The PDK used here is ASAP7 with modified .lib files: the timing, capacitance and power values were changed, while the .lef, .gds and wire RC files are unchanged. All results below are for the modified .lib, and differ from what the original PDK gives.

`config.mk`:
```
export PLATFORM = asap7
export DESIGN_NAME = uart_tx_mmio
export DESIGN_NICKNAME = d
export VERILOG_FILES = /design/src/rtl/uart_pkg.sv /design/src/rtl/sync_fifo.sv /design/src/rtl/uart_tx_mmio.sv
export SDC_FILE = /design/constraint.sdc
export NUM_CORES = 1
export LEC_CHECK = 0
export BUFFER_PORTS_ARGS = -buffer_cell BUFx4_ASAP7_75t_R
export CAP_MARGIN = 15
export CORE_ASPECT_RATIO = 0.9
export CORE_MARGIN = 2
export CORE_UTILIZATION = 45
export CORNER = TC
export DETAILED_ROUTE_END_ITERATION = 16
export GPL_ROUTABILITY_DRIVEN = 1
export PLACE_DENSITY = 0.67
export SLEW_MARGIN = 20
export SYNTH_ARGS = -nofsm -noshare
export SYNTH_HDL_FRONTEND = slang
export SYNTH_SLANG_ARGS = --single-unit
export TC_NLDM_LIB_FILES = /design/modified/asap7sc7p5t_AO_RVT_TT_nldm_211120.lib /design/modified/asap7sc7p5t_INVBUF_RVT_TT_nldm_220122.lib /design/modified/asap7sc7p5t_OA_RVT_TT_nldm_211120.lib /design/modified/asap7sc7p5t_SIMPLE_RVT_TT_nldm_211120.lib /design/modified/asap7sc7p5t_SEQ_RVT_TT_nldm_220123.lib
```
`constraint.sdc`:
```
# times in ps, capacitances in fF
create_clock -name clk -period 720 [get_ports clk]
set_clock_uncertainty 15 [all_clocks]
set_input_delay 216 -clock clk [delete_from_list [all_inputs] [get_ports clk]]
set_output_delay 216 -clock clk [all_outputs]
set_load 5 [all_outputs]
```
`src/rtl/uart_pkg.sv`:
```
// Shared types and register map for the MMIO UART transmitter.
package uart_pkg;

  typedef enum logic [1:0] {
    IDLE,
    START,
    DATA,
    STOP
  } tx_state_t;

  localparam logic REG_TXDATA = 1'b0;
  localparam logic REG_STATUS = 1'b1;

  localparam int unsigned ST_FULL    = 0;
  localparam int unsigned ST_EMPTY   = 1;
  localparam int unsigned ST_BUSY    = 2;
  localparam int unsigned ST_OVF     = 3;
  localparam int unsigned ST_CNT_LSB = 4;

endpackage

```
`src/rtl/sync_fifo.sv`:
```
// Single-clock FIFO with first-word-fall-through output; DEPTH must be a power of two.
module sync_fifo #(
  parameter int unsigned WIDTH = 8,
  parameter int unsigned DEPTH = 8,
  localparam int unsigned AW   = $clog2(DEPTH),
  localparam int unsigned CW   = AW + 1
) (
  input  logic             clk,
  input  logic             rst,
  input  logic             i_push,
  input  logic             i_pop,
  input  logic [WIDTH-1:0] i_din,
  output logic [WIDTH-1:0] o_dout,
  output logic [CW-1:0]    o_count,
  output logic             o_full,
  output logic             o_empty
);

  logic [WIDTH-1:0] r_mem [DEPTH];
  logic [AW-1:0]    r_wr_ptr;
  logic [AW-1:0]    r_rd_ptr;
  logic [CW-1:0]    r_count;
  logic             w_push_ok;
  logic             w_pop_ok;

  // Fullness is judged on the pre-pop count: a push into a full FIFO is
  // dropped even when a pop happens on the same edge.
  assign w_push_ok = i_push & ~o_full;
  assign w_pop_ok  = i_pop & ~o_empty;

  always_ff @(posedge clk) begin
    if (w_push_ok) r_mem[r_wr_ptr] <= i_din;
  end

  always_ff @(posedge clk) begin
    if (rst) begin
      r_wr_ptr <= '0;
      r_rd_ptr <= '0;
      r_count  <= '0;
    end else begin
      if (w_push_ok) r_wr_ptr <= r_wr_ptr + AW'(1);
      if (w_pop_ok)  r_rd_ptr <= r_rd_ptr + AW'(1);
      case ({w_push_ok, w_pop_ok})
        2'b10:   r_count <= r_count + CW'(1);
        2'b01:   r_count <= r_count - CW'(1);
        default: r_count <= r_count;
      endcase
    end
  end

  assign o_dout  = r_mem[r_rd_ptr];
  assign o_count = r_count;
  assign o_full  = (r_count == CW'(DEPTH));
  assign o_empty = (r_count == '0);

endmodule

```
`src/rtl/uart_tx_mmio.sv`:
```
// Memory-mapped 8N1 UART transmitter: TXDATA pushes into a FIFO, STATUS reports FIFO/FSM state.
module uart_tx_mmio
  import uart_pkg::*;
#(
  parameter int unsigned DIV        = 234,
  parameter int unsigned FIFO_DEPTH = 8
) (
  input  logic        clk,
  input  logic        rst,
  input  logic        sel,
  input  logic        addr,
  input  logic        rw,
  input  logic [1:0]  word,
  input  logic [63:0] wdata,
  output logic [63:0] rdata,
  output logic        txd,
  output logic        tx_idle
);

  localparam int unsigned CW = $clog2(FIFO_DEPTH) + 1;

  logic          r_push_vld;
  logic [7:0]    r_push_byte;
  logic          r_ovf;
  tx_state_t     r_state;
  logic [15:0]   r_baud;
  logic [2:0]    r_bit;
  logic [7:0]    r_shift;
  logic          r_txd;

  logic          w_push_req;
  logic          w_st_wr;
  logic [7:0]    w_fifo_dout;
  logic [CW-1:0] w_fifo_cnt;
  logic [3:0]    w_count;
  logic          w_full;
  logic          w_empty;
  logic          w_bit_end;
  logic          w_pop;
  logic [63:0]   w_status;
  logic          w_unused;

  assign w_push_req = sel & rw & (addr == REG_TXDATA);
  assign w_st_wr    = sel & rw & (addr == REG_STATUS);
  assign w_bit_end  = (r_baud == 16'(DIV - 1));
  assign w_pop      = ~w_empty & ((r_state == IDLE) | ((r_state == STOP) & w_bit_end));
  assign w_unused   = ^{word, wdata[63:8]};

  // Store requests are registered first, so the FIFO write lands one edge later.
  always_ff @(posedge clk) begin
    if (rst) begin
      r_push_vld  <= 1'b0;
      r_push_byte <= '0;
    end else begin
      r_push_vld  <= w_push_req;
      r_push_byte <= wdata[7:0];
    end
  end

  always_ff @(posedge clk) begin
    if (rst)                         r_ovf <= 1'b0;
    else if (r_push_vld & w_full)    r_ovf <= 1'b1;
    else if (w_st_wr & wdata[ST_OVF]) r_ovf <= 1'b0;
  end

  sync_fifo #(
    .WIDTH(8),
    .DEPTH(FIFO_DEPTH)
  ) u_fifo (
    .clk    (clk),
    .rst    (rst),
    .i_push (r_push_vld),
    .i_pop  (w_pop),
    .i_din  (r_push_byte),
    .o_dout (w_fifo_dout),
    .o_count(w_fifo_cnt),
    .o_full (w_full),
    .o_empty(w_empty)
  );

  always_ff @(posedge clk) begin
    if (rst) begin
      r_state <= IDLE;
      r_baud  <= '0;
      r_bit   <= '0;
      r_shift <= '0;
      r_txd   <= 1'b1;
    end else begin
      case (r_state)
        IDLE: begin
          r_txd <= 1'b1;
          if (w_pop) begin
            r_shift <= w_fifo_dout;
            r_baud  <= '0;
            r_state <= START;
            r_txd   <= 1'b0;
          end
        end
        START: begin
          if (w_bit_end) begin
            r_baud  <= '0;
            r_bit   <= '0;
            r_state <= DATA;
            r_txd   <= r_shift[0];
          end else begin
            r_baud <= r_baud + 16'd1;
          end
        end
        DATA: begin
          if (w_bit_end) begin
            r_baud <= '0;
            if (r_bit == 3'd7) begin
              r_state <= STOP;
              r_txd   <= 1'b1;
            end else begin
              r_bit   <= r_bit + 3'd1;
              r_shift <= {1'b0, r_shift[7:1]};
              r_txd   <= r_shift[1];
            end
          end else begin
            r_baud <= r_baud + 16'd1;
          end
        end
        STOP: begin
          if (w_bit_end) begin
            r_baud <= '0;
            // Chain straight into the next frame when bytes are waiting.
            if (w_pop) begin
              r_shift <= w_fifo_dout;
              r_state <= START;
              r_txd   <= 1'b0;
            end else begin
              r_state <= IDLE;
            end
          end else begin
            r_baud <= r_baud + 16'd1;
          end
        end
        default: r_state <= IDLE;
      endcase
    end
  end

  always_comb begin
    w_count             = '0;
    w_count[CW-1:0]     = w_fifo_cnt;
    w_status            = '0;
    w_status[ST_FULL]   = w_full;
    w_status[ST_EMPTY]  = w_empty;
    w_status[ST_BUSY]   = (r_state != IDLE);
    w_status[ST_OVF]    = r_ovf;
    w_status[ST_CNT_LSB +: 4] = w_count;
    rdata = '0;
    if (sel & ~rw & (addr == REG_STATUS)) rdata = w_status;
  end

  assign txd     = r_txd;
  assign tx_idle = w_empty & (r_state == IDLE);

endmodule

```
`asap7_excerpts/config.mk`:
```
# Some lines of asap7/config.mk
# A value set with ?= is a default, which the design's own settings replace.
export DONT_USE_CELLS          = *x1p*_ASAP7* *xp*_ASAP7*
export DONT_USE_CELLS          += SDF* ICG*
export IO_PLACER_H             ?= M4
export IO_PLACER_V             ?= M5
export MIN_ROUTING_LAYER       ?= M2
export MIN_CLK_ROUTING_LAYER   ?= M4
export MAX_ROUTING_LAYER       ?= M7
```
`asap7_excerpts/tech.lef`:
```
# Some lines of asap7/lef/asap7_tech_1x_201209.lef
LAYER M2
  TYPE ROUTING ;
  DIRECTION HORIZONTAL ;
  WIDTH 0.018 ;
  PITCH 0.045 0.036 ;
END M2
LAYER M3
  TYPE ROUTING ;
  DIRECTION VERTICAL ;
  PITCH 0.036 ;
  WIDTH 0.018 ;
END M3
LAYER M4
  TYPE ROUTING ;
  DIRECTION HORIZONTAL ;
  PITCH 0.048 ;
  WIDTH 0.024 ;
END M4
LAYER M5
  TYPE ROUTING ;
  DIRECTION VERTICAL ;
  PITCH 0.048 ;
  WIDTH 0.024 ;
END M5
LAYER M6
  TYPE ROUTING ;
  DIRECTION HORIZONTAL ;
  PITCH 0.064 ;
  WIDTH 0.032 ;
END M6
LAYER M7
  TYPE ROUTING ;
  DIRECTION VERTICAL ;
  PITCH 0.064 ;
  WIDTH 0.032 ;
  TYPE ROUTING ;
  DIRECTION VERTICAL ;
END M7
# Some lines of asap7/lef/asap7sc7p5t_28_R_1x_220121a.lef
SITE asap7sc7p5t
  CLASS CORE ;
  SIZE 0.054 BY 0.270 ;
END asap7sc7p5t
```
`asap7_excerpts/setRC.tcl`:
```
# Some lines of asap7/setRC.tcl
# Resistance in kohm and capacitance in fF, per um of wire. Final timing uses extracted values instead.
set_layer_rc -layer M2 -resistance 4.62311E-02 -capacitance 1.84542E-01
set_layer_rc -layer M3 -resistance 3.63251E-02 -capacitance 1.53955E-01
set_layer_rc -layer M4 -resistance 2.03083E-02 -capacitance 1.89434E-01
set_layer_rc -layer M5 -resistance 1.93005E-02 -capacitance 1.71593E-01
set_layer_rc -layer M6 -resistance 1.18619E-02 -capacitance 1.76146E-01
set_layer_rc -layer M7 -resistance 1.25311E-02 -capacitance 1.47030E-01
set_wire_rc -signal -resistance 3.23151E-02 -capacitance 1.73323E-01
set_wire_rc -clock -resistance 5.13971E-02 -capacitance 1.44549E-01
```
`asap7_excerpts/modified/cells.lib`:
```
/* modified .lib: these are not the original PDK's values */
/* Excerpt of the modified library that the flow read. Cells: for some kinds of gate, the type with
   the most instances after synthesis. It also covers part of the worst setup path after synthesis.
   Delay tables are given for some arcs of that path, cut to the rows and columns near its slews and
   loads. The other tables are samples, cut to their first index points. All files have the units
   and conditions of the first. Everything else is left out. */
/* /design/modified/asap7sc7p5t_AO_RVT_TT_nldm_211120.lib (modified) */
library (asap7sc7p5t_AO_RVT_TT_nldm_211120) {
  delay_model : table_lookup;
  capacitive_load_unit (1,ff);
  leakage_power_unit : "1pW";
  time_unit : "1ps";
  voltage_unit : "1V";
  nom_voltage : 0.7;
  lu_table_template (delay_template_7x7_x1) {
    variable_1 : input_net_transition;
    variable_2 : total_output_net_capacitance;
  }
  cell (AOI21x1_ASAP7_75t_R) {
    area : 0.11664;
    leakage_power () {
      value : 222.178;
    }
    pin (Y) {
      direction : output;
      function : "(!A1 * !B) + (!A2 * !B)";
      timing () {
        related_pin : "A1";
        timing_sense : negative_unate;
        timing_type : combinational;
        cell_rise (delay_template_7x7_x1) {
          index_1 ("5, 10, 20");
          index_2 ("0.36, 0.72, 1.44");
          values ( \
            "11.2669, 13.3739, 17.4226", \
            "12.9866, 15.0737, 19.1466", \
            "15.5527, 18.0651, 22.5912" \
          );
        }
      }
    }
    pin (A1) {
      direction : input;
      capacitance : 1.22377;
    }
    pin (A2) {
      direction : input;
      capacitance : 1.05962;
    }
    pin (B) {
      direction : input;
      capacitance : 1.24781;
    }
  }
}
/* /design/modified/asap7sc7p5t_INVBUF_RVT_TT_nldm_220122.lib (modified) */
library (asap7sc7p5t_INVBUF_RVT_TT_nldm_211120) {
  lu_table_template (delay_template_7x7_x1) {
    variable_1 : input_net_transition;
    variable_2 : total_output_net_capacitance;
  }
  power_lut_template (power_template_7x7_x1) {
    variable_1 : input_transition_time;
    variable_2 : total_output_net_capacitance;
  }
  cell (BUFx2_ASAP7_75t_R) {
    area : 0.0729;
    leakage_power () {
      value : 218.282;
    }
    pin (Y) {
      direction : output;
      function : "A";
      timing () {
        related_pin : "A";
        timing_sense : positive_unate;
        timing_type : combinational;
        cell_fall (delay_template_7x7_x1) {
          index_1 ("10, 20, 40");
          index_2 ("2.88, 5.76, 11.52");
          values ( \
            "24.8504, 30.4823, 40.8385", \
            "28.6964, 34.2566, 44.7219", \
            "35.7611, 41.4151, 51.813" \
          );
        }
      }
      internal_power () {
        related_pin : "A";
        rise_power (power_template_7x7_x1) {
          index_1 ("5, 10");
          index_2 ("1.44, 2.88, 5.76");
          values ( \
            "0.199862, 0.20942, 0.21805", \
            "0.19567, 0.204434, 0.214208" \
          );
        }
      }
    }
    pin (A) {
      direction : input;
      capacitance : 0.566336;
    }
  }
  cell (INVx1_ASAP7_75t_R) {
    area : 0.04374;
    leakage_power () {
      value : 72.1339;
    }
    pin (Y) {
      direction : output;
      function : "!A";
      timing () {
        related_pin : "A";
        timing_sense : negative_unate;
        timing_type : combinational;
        cell_rise (delay_template_7x7_x1) {
          index_1 ("5, 10, 20, 40");
          index_2 ("2.88, 5.76");
          values ( \
            "26.1668, 45.319", \
            "29.0857, 48.2798", \
            "35.5565, 54.5286", \
            "47.4366, 67.136" \
          );
        }
        cell_fall (delay_template_7x7_x1) {
          index_1 ("5, 10");
          index_2 ("0.72, 1.44");
          values ( \
            "10.0887, 14.1056", \
            "12.9579, 17.0681" \
          );
        }
      }
    }
    pin (A) {
      direction : input;
      capacitance : 0.52074;
    }
  }
}
/* /design/modified/asap7sc7p5t_OA_RVT_TT_nldm_211120.lib (modified) */
library (asap7sc7p5t_OA_RVT_TT_nldm_211120) {
  lu_table_template (delay_template_7x7_x1) {
    variable_1 : input_net_transition;
    variable_2 : total_output_net_capacitance;
  }
  cell (OA211x2_ASAP7_75t_R) {
    area : 0.11664;
    leakage_power () {
      value : 267.774;
    }
    pin (Y) {
      direction : output;
      function : "(A1 * B * C) + (A2 * B * C)";
      timing () {
        related_pin : "A1";
        timing_sense : positive_unate;
        timing_type : combinational;
        cell_rise (delay_template_7x7_x1) {
          index_1 ("5, 10");
          index_2 ("1.44, 2.88");
          values ( \
            "30.7381, 35.6299", \
            "32.3844, 37.2823" \
          );
        }
      }
    }
    pin (A1) {
      direction : input;
      capacitance : 0.488092;
    }
    pin (A2) {
      direction : input;
      capacitance : 0.516908;
    }
    pin (B) {
      direction : input;
      capacitance : 0.393812;
    }
    pin (C) {
      direction : input;
      capacitance : 0.404454;
    }
  }
}
/* /design/modified/asap7sc7p5t_SIMPLE_RVT_TT_nldm_211120.lib (modified) */
library (asap7sc7p5t_SIMPLE_RVT_TT_nldm_211120) {
  lu_table_template (delay_template_7x7_x1) {
    variable_1 : input_net_transition;
    variable_2 : total_output_net_capacitance;
  }
  power_lut_template (power_template_7x7_x1) {
    variable_1 : input_transition_time;
    variable_2 : total_output_net_capacitance;
  }
  cell (AND2x2_ASAP7_75t_R) {
    area : 0.08748;
    leakage_power () {
      value : 230.67;
    }
    pin (Y) {
      direction : output;
      function : "(A * B)";
      timing () {
        related_pin : "A";
        timing_sense : positive_unate;
        timing_type : combinational;
        cell_rise (delay_template_7x7_x1) {
          index_1 ("5, 10, 20");
          index_2 ("1.44, 2.88");
          values ( \
            "27.274, 32.3033", \
            "28.9741, 33.9883", \
            "32.2144, 37.2199" \
          );
        }
      }
    }
    pin (A) {
      direction : input;
      capacitance : 0.570325;
    }
    pin (B) {
      direction : input;
      capacitance : 0.62106;
    }
  }
  cell (FAx1_ASAP7_75t_R) {
    area : 0.20412;
    leakage_power () {
      value : 241.895;
    }
    pin (CON) {
      direction : output;
      function : "(!A * !B) + (!A * !CI) + (!B * !CI)";
      timing () {
        related_pin : "A";
        timing_sense : negative_unate;
        timing_type : combinational;
        cell_rise (delay_template_7x7_x1) {
          index_1 ("5, 10");
          index_2 ("0.72, 1.44, 2.88");
          values ( \
            "30.8926, 39.9548, 57.9801", \
            "33.4658, 42.6145, 60.6178" \
          );
        }
      }
    }
    pin (SN) {
      direction : output;
      function : "(A * B * !CI) + (A * !B * CI) + (!A * B * CI) + (!A * !B * !CI)";
    }
    pin (A) {
      direction : input;
      capacitance : 2.26543;
    }
    pin (B) {
      direction : input;
      capacitance : 2.47592;
    }
    pin (CI) {
      direction : input;
      capacitance : 1.85313;
    }
  }
  cell (NAND2x1_ASAP7_75t_R) {
    area : 0.08748;
    leakage_power () {
      value : 72.9884;
    }
    pin (Y) {
      direction : output;
      function : "(!A) + (!B)";
      timing () {
        related_pin : "A";
        timing_sense : negative_unate;
        timing_type : combinational;
        cell_rise (delay_template_7x7_x1) {
          index_1 ("5, 10");
          index_2 ("0.72, 1.44");
          values ( \
            "17.8486, 22.947", \
            "20.7991, 26.0649" \
          );
        }
      }
      internal_power () {
        related_pin : "B";
        rise_power (power_template_7x7_x1) {
          index_1 ("5, 10, 20");
          index_2 ("0.72, 1.44");
          values ( \
            "0.24043, 0.249994", \
            "0.230971, 0.238464", \
            "0.221614, 0.227316" \
          );
        }
      }
    }
    pin (A) {
      direction : input;
      capacitance : 0.990183;
    }
    pin (B) {
      direction : input;
      capacitance : 0.990331;
    }
  }
  cell (NOR2x1_ASAP7_75t_R) {
    area : 0.08748;
    leakage_power () {
      value : 79.6009;
    }
    pin (Y) {
      direction : output;
      function : "(!A * !B)";
      timing () {
        related_pin : "A";
        timing_sense : negative_unate;
        timing_type : combinational;
        cell_rise (delay_template_7x7_x1) {
          index_1 ("5, 10, 20");
          index_2 ("0.72, 1.44");
          values ( \
            "11.0154, 14.3454", \
            "12.8, 16.1562", \
            "15.6334, 19.3681" \
          );
        }
      }
    }
    pin (A) {
      direction : input;
      capacitance : 1.2517;
    }
    pin (B) {
      direction : input;
      capacitance : 1.27147;
    }
  }
  cell (OR3x1_ASAP7_75t_R) {
    area : 0.08748;
    leakage_power () {
      value : 130.398;
    }
    pin (Y) {
      direction : output;
      function : "(A) + (B) + (C)";
      timing () {
        related_pin : "B";
        timing_sense : positive_unate;
        timing_type : combinational;
        cell_fall (delay_template_7x7_x1) {
          index_1 ("10, 20, 40");
          index_2 ("0.72, 1.44");
          values ( \
            "38.856, 43.7324", \
            "42.1139, 46.9924", \
            "48.2071, 53.145" \
          );
        }
      }
    }
    pin (A) {
      direction : input;
      capacitance : 0.538273;
    }
    pin (B) {
      direction : input;
      capacitance : 0.503286;
    }
    pin (C) {
      direction : input;
      capacitance : 0.503547;
    }
  }
  cell (TIELOx1_ASAP7_75t_R) {
    area : 0.04374;
    leakage_power () {
      value : 2.40061;
    }
    pin (L) {
      direction : output;
      function : "0";
    }
  }
  cell (XOR2x2_ASAP7_75t_R) {
    area : 0.16038;
    leakage_power () {
      value : 201.008;
    }
    pin (Y) {
      direction : output;
      function : "(A * !B) + (!A * B)";
      timing () {
        related_pin : "A";
        timing_sense : positive_unate;
        timing_type : combinational;
        when : "!B";
        cell_rise (delay_template_7x7_x1) {
          index_1 ("5, 10, 20");
          index_2 ("1.44, 2.88, 5.76");
          values ( \
            "38.0756, 44.533, 55.6", \
            "40.0695, 46.5225, 57.5894", \
            "43.7667, 50.1896, 61.2178" \
          );
        }
      }
    }
    pin (A) {
      direction : input;
      capacitance : 0.837962;
    }
    pin (B) {
      direction : input;
      capacitance : 0.884548;
    }
  }
}
/* /design/modified/asap7sc7p5t_SEQ_RVT_TT_nldm_220123.lib (modified) */
library (asap7sc7p5t_SEQ_RVT_TT_nldm_220123) {
  lu_table_template (delay_template_7x7) {
    variable_1 : input_net_transition;
    variable_2 : total_output_net_capacitance;
  }
  power_lut_template (passive_power_template_7x1) {
    variable_1 : input_transition_time;
  }
  cell (DFFHQNx1_ASAP7_75t_R) {
    area : 0.2916;
    leakage_power () {
      value : 271.09;
    }
    pin (QN) {
      direction : output;
      function : "IQN";
      timing () {
        related_pin : "CLK";
        timing_sense : non_unate;
        timing_type : rising_edge;
        cell_rise (delay_template_7x7) {
          index_1 ("5, 10, 20");
          index_2 ("0.72, 1.44, 2.88");
          values ( \
            "60.9513, 67.2861, 77.6034", \
            "63.1947, 69.5366, 79.8561", \
            "67.4305, 73.7742, 84.0926" \
          );
        }
      }
    }
    pin (CLK) {
      direction : input;
      capacitance : 0.441504;
      internal_power () {
        when : "(!D * !QN)";
        fall_power (passive_power_template_7x1) {
          index_1 ("5, 10, 20");
          values ( \
            "0.568099, 0.564701, 0.558861" \
          );
        }
      }
    }
    pin (D) {
      direction : input;
      capacitance : 0.519704;
    }
    ff (IQN,IQNN) {
      clocked_on : "CLK";
      next_state : "!D";
    }
  }
}
```
(results with the modified .lib)
# After elaboration in Yosys (flattened, before gate mapping)
# Memory sizes are Yosys's and may differ from the RTL's. A register that Yosys moved wholly into a read port is not among the register bits.
# Index checks and enable logic that the tools add are counted.
op_classes:
  mux: 34
  n_eq_ne: 15
  addsub: 6
  n_reduce_logical: 12
  bitwise: 17
ops:
  columns: ["cell", "count"]
  rows:
  - ["$mux 8", 5]
  - ["$mux 16", 2]
  - ["$pmux 16 s2", 1]
  - ["$pmux 8 s3", 1]
  - ["$add 16x1->16 const B", 1]
  - ["$eq 16x8->1 const B", 1]
  - ["$mux 3", 5]
  - ["$and 1x1->1", 12]
  - ["$reduce_and 4->1", 3]
  - ["$mux 1", 11]
  - ["$mux 2", 5]
  - ["$ne 2x2->1 const B", 5]
  - ["$add 3x1->3 const B", 3]
  - ["$pmux 2 s4", 1]
  - ["$pmux 4 s2", 1]
  - ["$reduce_bool 2->1", 4]
  - ["$eq 2x2->1 const B", 3]
  - ["$pmux 3 s2", 1]
  - ["$reduce_and 5->1", 1]
  - ["$add 4x1->4 const B", 1]
  - ["$eq 2x1->1 const B", 2]
  - ["$eq 4x4->1 const B", 1]
  - ["$logic_not 4->1", 1]
  - ["$ne 2x1->1 const B", 2]
  - ["other kinds (8)", 11]
word_totals:
  ram_bits: 64
  memories: 1
  ff_bits: 50
memory_table:
  columns: ["name", "depth", "width", "rd", "rd_ports_with_merged_regs", "write_ports", "line_no", "text"]
  rows:
  - ["u_fifo.r_mem", 8, 8, 1, 1, 1, "sync_fifo.sv:19", "logic [WIDTH-1:0] r_mem [DEPTH];"]

# Depth between registers and ports, before layout
logic_depth:
  word_depth: 7
  ltp_mapped: 12
  mapped_depth_nobuf: 10

# By module
# A second synthesis with hierarchy kept.
hier_totals:
  hier_cells: 749
  area_unflattened_um2: 93.356
modules_own_cells:
  columns: ["module", "area_each_um2", "instances", "seq_area_each_um2", "cells_per_inst"]
  rows:
  - ["sync_fifo", 56.585, 1, 22.453, 431]
  - ["uart_tx_mmio", 36.771, 1, 11.664, 318]

# Least setup slack after synthesis
# No wires, ideal clock.
synth_timing:
  path_kind: "input -> output"
  start: "input port addr"
  end: "output port rdata[0]"
  path_slack_ps: 92.3
  arrival_ps: 396.7
  path_stages: 5
  path_buffers: 1
  cell_sequence: "INVx1 OR3x1 BUFx2 OR3x1 INVx1"
synth_via:
  elab_chain_len: 2
synth_rtl:
  columns: ["element", "line_no", "text"]
  rows:
  - ["from (decl)", "uart_tx_mmio.sv:11", "input logic addr,"]
  - ["$and 1x1->1", "uart_tx_mmio.sv:154", "if (sel & ~rw & (addr == REG_STATUS)) rdata = w_status;"]
  - ["$mux 8", "uart_tx_mmio.sv:154", null]
  - ["to (decl)", "uart_tx_mmio.sv:15", "output logic [63:0] rdata,"]
# Every way passes these cells.

# Final worst setup path
layout_timing:
  start: "register u_fifo.r_count[0] (netlist: u_fifo.o_count[0])"
  end: "output port tx_idle"
layout_via:
  elab_chain_len: 2
layout_rtl:
  columns: ["element", "line_no", "text"]
  rows:
  - ["from (decl)", "sync_fifo.sv:22", "logic [CW-1:0] r_count;"]
  - ["from (signal assigned)", "sync_fifo.sv:44", "2'b10: r_count <= r_count + CW'(1);"]
  - ["from (signal assigned)", "sync_fifo.sv:45", "2'b01: r_count <= r_count - CW'(1);"]
  - ["from (signal assigned)", "sync_fifo.sv:46", "default: r_count <= r_count;"]
  - ["$logic_not 4->1", "sync_fifo.sv:54", "assign o_empty = (r_count == '0);"]
  - ["$and 1x1->1", "uart_tx_mmio.sv:158", "assign tx_idle = w_empty & (r_state == IDLE);"]
  - ["to (decl)", "uart_tx_mmio.sv:17", "output logic tx_idle"]
# Every way passes these cells.

# Cells and area after synthesis, for the excerpt's cell types
synth_cell_usage:
  columns: ["cell", "count", "area_um2"]
  rows:
  - ["DFFHQNx1", 117, 34.117]
  - ["BUFx2", 96, 6.998]
  - ["NAND2x1", 90, 7.873]
  - ["INVx1", 67, 2.931]
  - ["AND2x2", 60, 5.249]
  - ["OA211x2", 43, 5.016]
  - ["OR3x1", 43, 3.762]
  - ["AOI21x1", 41, 4.782]
  - ["NOR2x1", 18, 1.575]
  - ["XOR2x2", 5, 0.802]
  - ["FAx1", 1, 0.204]
  - ["TIELOx1", 1, 0.044]
  - ["types not in the excerpt (21)", 142, 14.288]
  - ["all cells", 724, 87.640]

# Slew, load and delay along the worst setup path after synthesis
# No wires, ideal clock.
synth_launch:
  path_kind: "input -> output"
  port_arrival_ps: 216.0
synth_arcs:
  columns: ["cell", "arc", "edges", "input_slew_ps", "fanout", "load_cap_fF", "cell_delay_ps"]
  rows:
  - ["INVx1", "A -> Y", "rise -> fall", 0.0, 2, 1.14, 9.5]
  - ["OR3x1", "B -> Y", "fall -> fall", 14.6, 1, 0.57, 39.3]
  - ["BUFx2", "A -> Y", "fall -> fall", 14.9, 8, 9.35, 38.8]
  - ["OR3x1", "B -> Y", "fall -> fall", 37.9, 1, 0.52, 46.2]
  - ["INVx1", "A -> Y", "fall -> rise", 15.9, 1, 5.00, 46.9]
synth_capture:
  arrival_ps: 396.7
  t_required_ps: 489.0
  path_slack_ps: 92.3

(results with the modified .lib)
==> impl_metrics.ini <==
[sta]
period_needed_ps = 674
setup_slack_ps = 46.4
setup_viol = 0
worstMarginPinSlew_ps = 195
slew_violations = 0
grt_setup_unrepaired = false
fin_tns_setup_ps = 0
max_freq_mhz = 1480
slew_headroom = 0.391
min_period_over_period = 0.936
hold_slack_ps = 60.7
hold_viol = 0

[cells_and_area]
nets = 797
fin_util = 0.493
synthToLayoutAreaGrowth_pct = 6.70
antenna_cells = 0
drive_above_1_share = 0.301

[global_route]
grt_pass1_wl_mm = 2.63
grtUsageTotal = 0.0626
grt_overflow = 0
first_global_vias = 5310
grt_max_degree = 57

[run_status]
outcome = completed

[place]
dp_slack_ps = 91.9
gp_congestion = 0.570
dp_hpwl_mm = 1.23
port_buffers = 22

[logic_synthesis]
netlist_instances = 724
ys_seq_area_frac = 0.389
syn_area_um2 = 87.6
synth-seq-cells = 117
synth_cell_type_count = 33
ys.flop_type = DFFHQNx1
synth_common_cells = DFFHQNx1, BUFx2, NAND2x1
synthArstFlopShare = 0
synth_area_leaders = DFFHQNx1, NAND2x1, BUFx2
netlist.area_leader.share = 0.389
synth_area_per_cell_um2 = 0.121
synth.most_common_cell = DFFHQNx1
synth_top_area_cell = DFFHQNx1
yosys_warnings = 1

[routing]
antenna_left = 0
wirelength_mm = 1.66
drc = 0
first_pass_iters = 4
vias = 5731
initialDrtViolationCount = 164
avgViaCountPerCell = 6.87
wire_per_inst_um = 1.99

[power]
max-vdd-ir-drop_uv = 2220
p_per_area_nw_per_um2 = 7680
leakage_uw = 0.122

[worst_setup_path]
crit_chain = AND4x1 -> NAND2x1 -> INVx1 -> BUFx4
cp.arrival_ps = 443
worstSetupPathType = register to output port
cp_slowest_cell = AND4x1
crit_buf_inv = 2
start_kind = register
cp_max_fo = 9
cpPeakStageDelay_ps = 104
worstSetupEndpointType = output port
cpLargestDelayFamily = simple AND/OR/NAND/NOR gates
required_ps = 489

[cts]
path_clk_slew_ps = 14
clock_sinks = 117
ctsHoldBuffers = 0
cts-root-buf = BUFx4
cts_setup_buffers = 0
cts_tree = built
clock_path_buffers = 2
htree_levels = 4
postCtsResizedCells = 0
cts_buffers = 17
clk_latency_ps = 91

[floorplanning]
die_h_um = 17.2
start_util = 0.462
die_area_um2 = 323
num_rows = 48
die_w_um = 18.7
ioPinCount = 137
core_area_um2 = 190

[worst_hold_path]
hp-class = register to register

[job]
maxCapViolCount = 0
==> report_power, final <==
| part | internal [µW] | switching [µW] |
|---|---|---|
| clock | 158 | 78.0 |
| sequential | 226 | 20.4 |
| combinational | 111 | 125 |
==> path summary, 6_finish.rpt <==
| kind | depth (start not counted) | slack (ps) | startpoint | end |
|---|---|---|---|---|
| max | 4 | 46 | u_fifo.o_count[0] | tx_idle |
| min | 1 | 61 | u_fifo.r_mem[0][3] | u_fifo.r_mem[0][3] |
| max reg2reg | 10 | 110 | r_baud[0] | u_fifo.o_count[2] |
| min reg2reg | 1 | 61 | u_fifo.r_mem[0][3] | u_fifo.r_mem[0][3] |
==> layout make-up <==
class,count,area (µm²)
timing repair buffer,28,2.77
tie,56,2.45
inverter,68,3.00
clock inverter,8,0.598
fill,978,96.1
tap,96,2.80
sequential,117,34.1
multi-input combinational,437,43.1
clock buffer,24,4.71
==> cell families after synthesis <==
group / after synthesis / share of synthesized area
buffers and inverters: 169 / 0.119
xor gates and xnor gates: 8 / 0.0146
DFF: 117 / 0.389
AOI/OAI and AO/OA: 152 / 0.193
other: 1 / 0.000499
and+or+nand+nor: 276 / 0.282
adders and majority gates: 1 / 0.00233
==> metal layers <==
metal  vias up  share of wire  global-route usage  wire length (µm)
M2        3096           0.44               0.152               736
M3         303           0.44               0.110               725
M4          45          0.090              0.0235               149
M6           0              0                   0                 0
M1        2287              -                   -                 -
M7           -              0                   0                 0
M5           0          0.027              0.0220                45
==> per-stage QoR <==
step                      total power [µW]  cells  area [µm²]
final                                  719    834        93.5
after global routing                   741    834        93.5
after CTS                              720    834        93.5
after detailed placement               488    802        88.2
after global placement                 485    802        88.2
after floorplan                        471    779        90.0
==> sequential cells by signal, indices dropped and copies added, names as in the netlist, 3 cells and up, named ones only <==
| register | count |
|---|---|
| r_push_byte | 8 |
| u_fifo.o_count | 4 |
| u_fifo.r_mem | 64 |
| u_fifo.r_rd_ptr | 3 |
| r_shift | 8 |
| r_baud | 16 |
| r_bit | 3 |
| u_fifo.r_wr_ptr | 3 |
==> cells in the final DEF (no fill, tap or decap), types with 20 or more instances in the layout <==
master / count
BUFx4: 23
TIELOx1: 56
OR3x1: 43
OA211x2: 43
OA21x2: 38
DFFHQNx1: 116
INVx1: 69
AND3x1: 30
BUFx10: 20
AOI21x1: 41
NAND2x1: 90
AND2x2: 60
(Power assumes the default switching activity.)
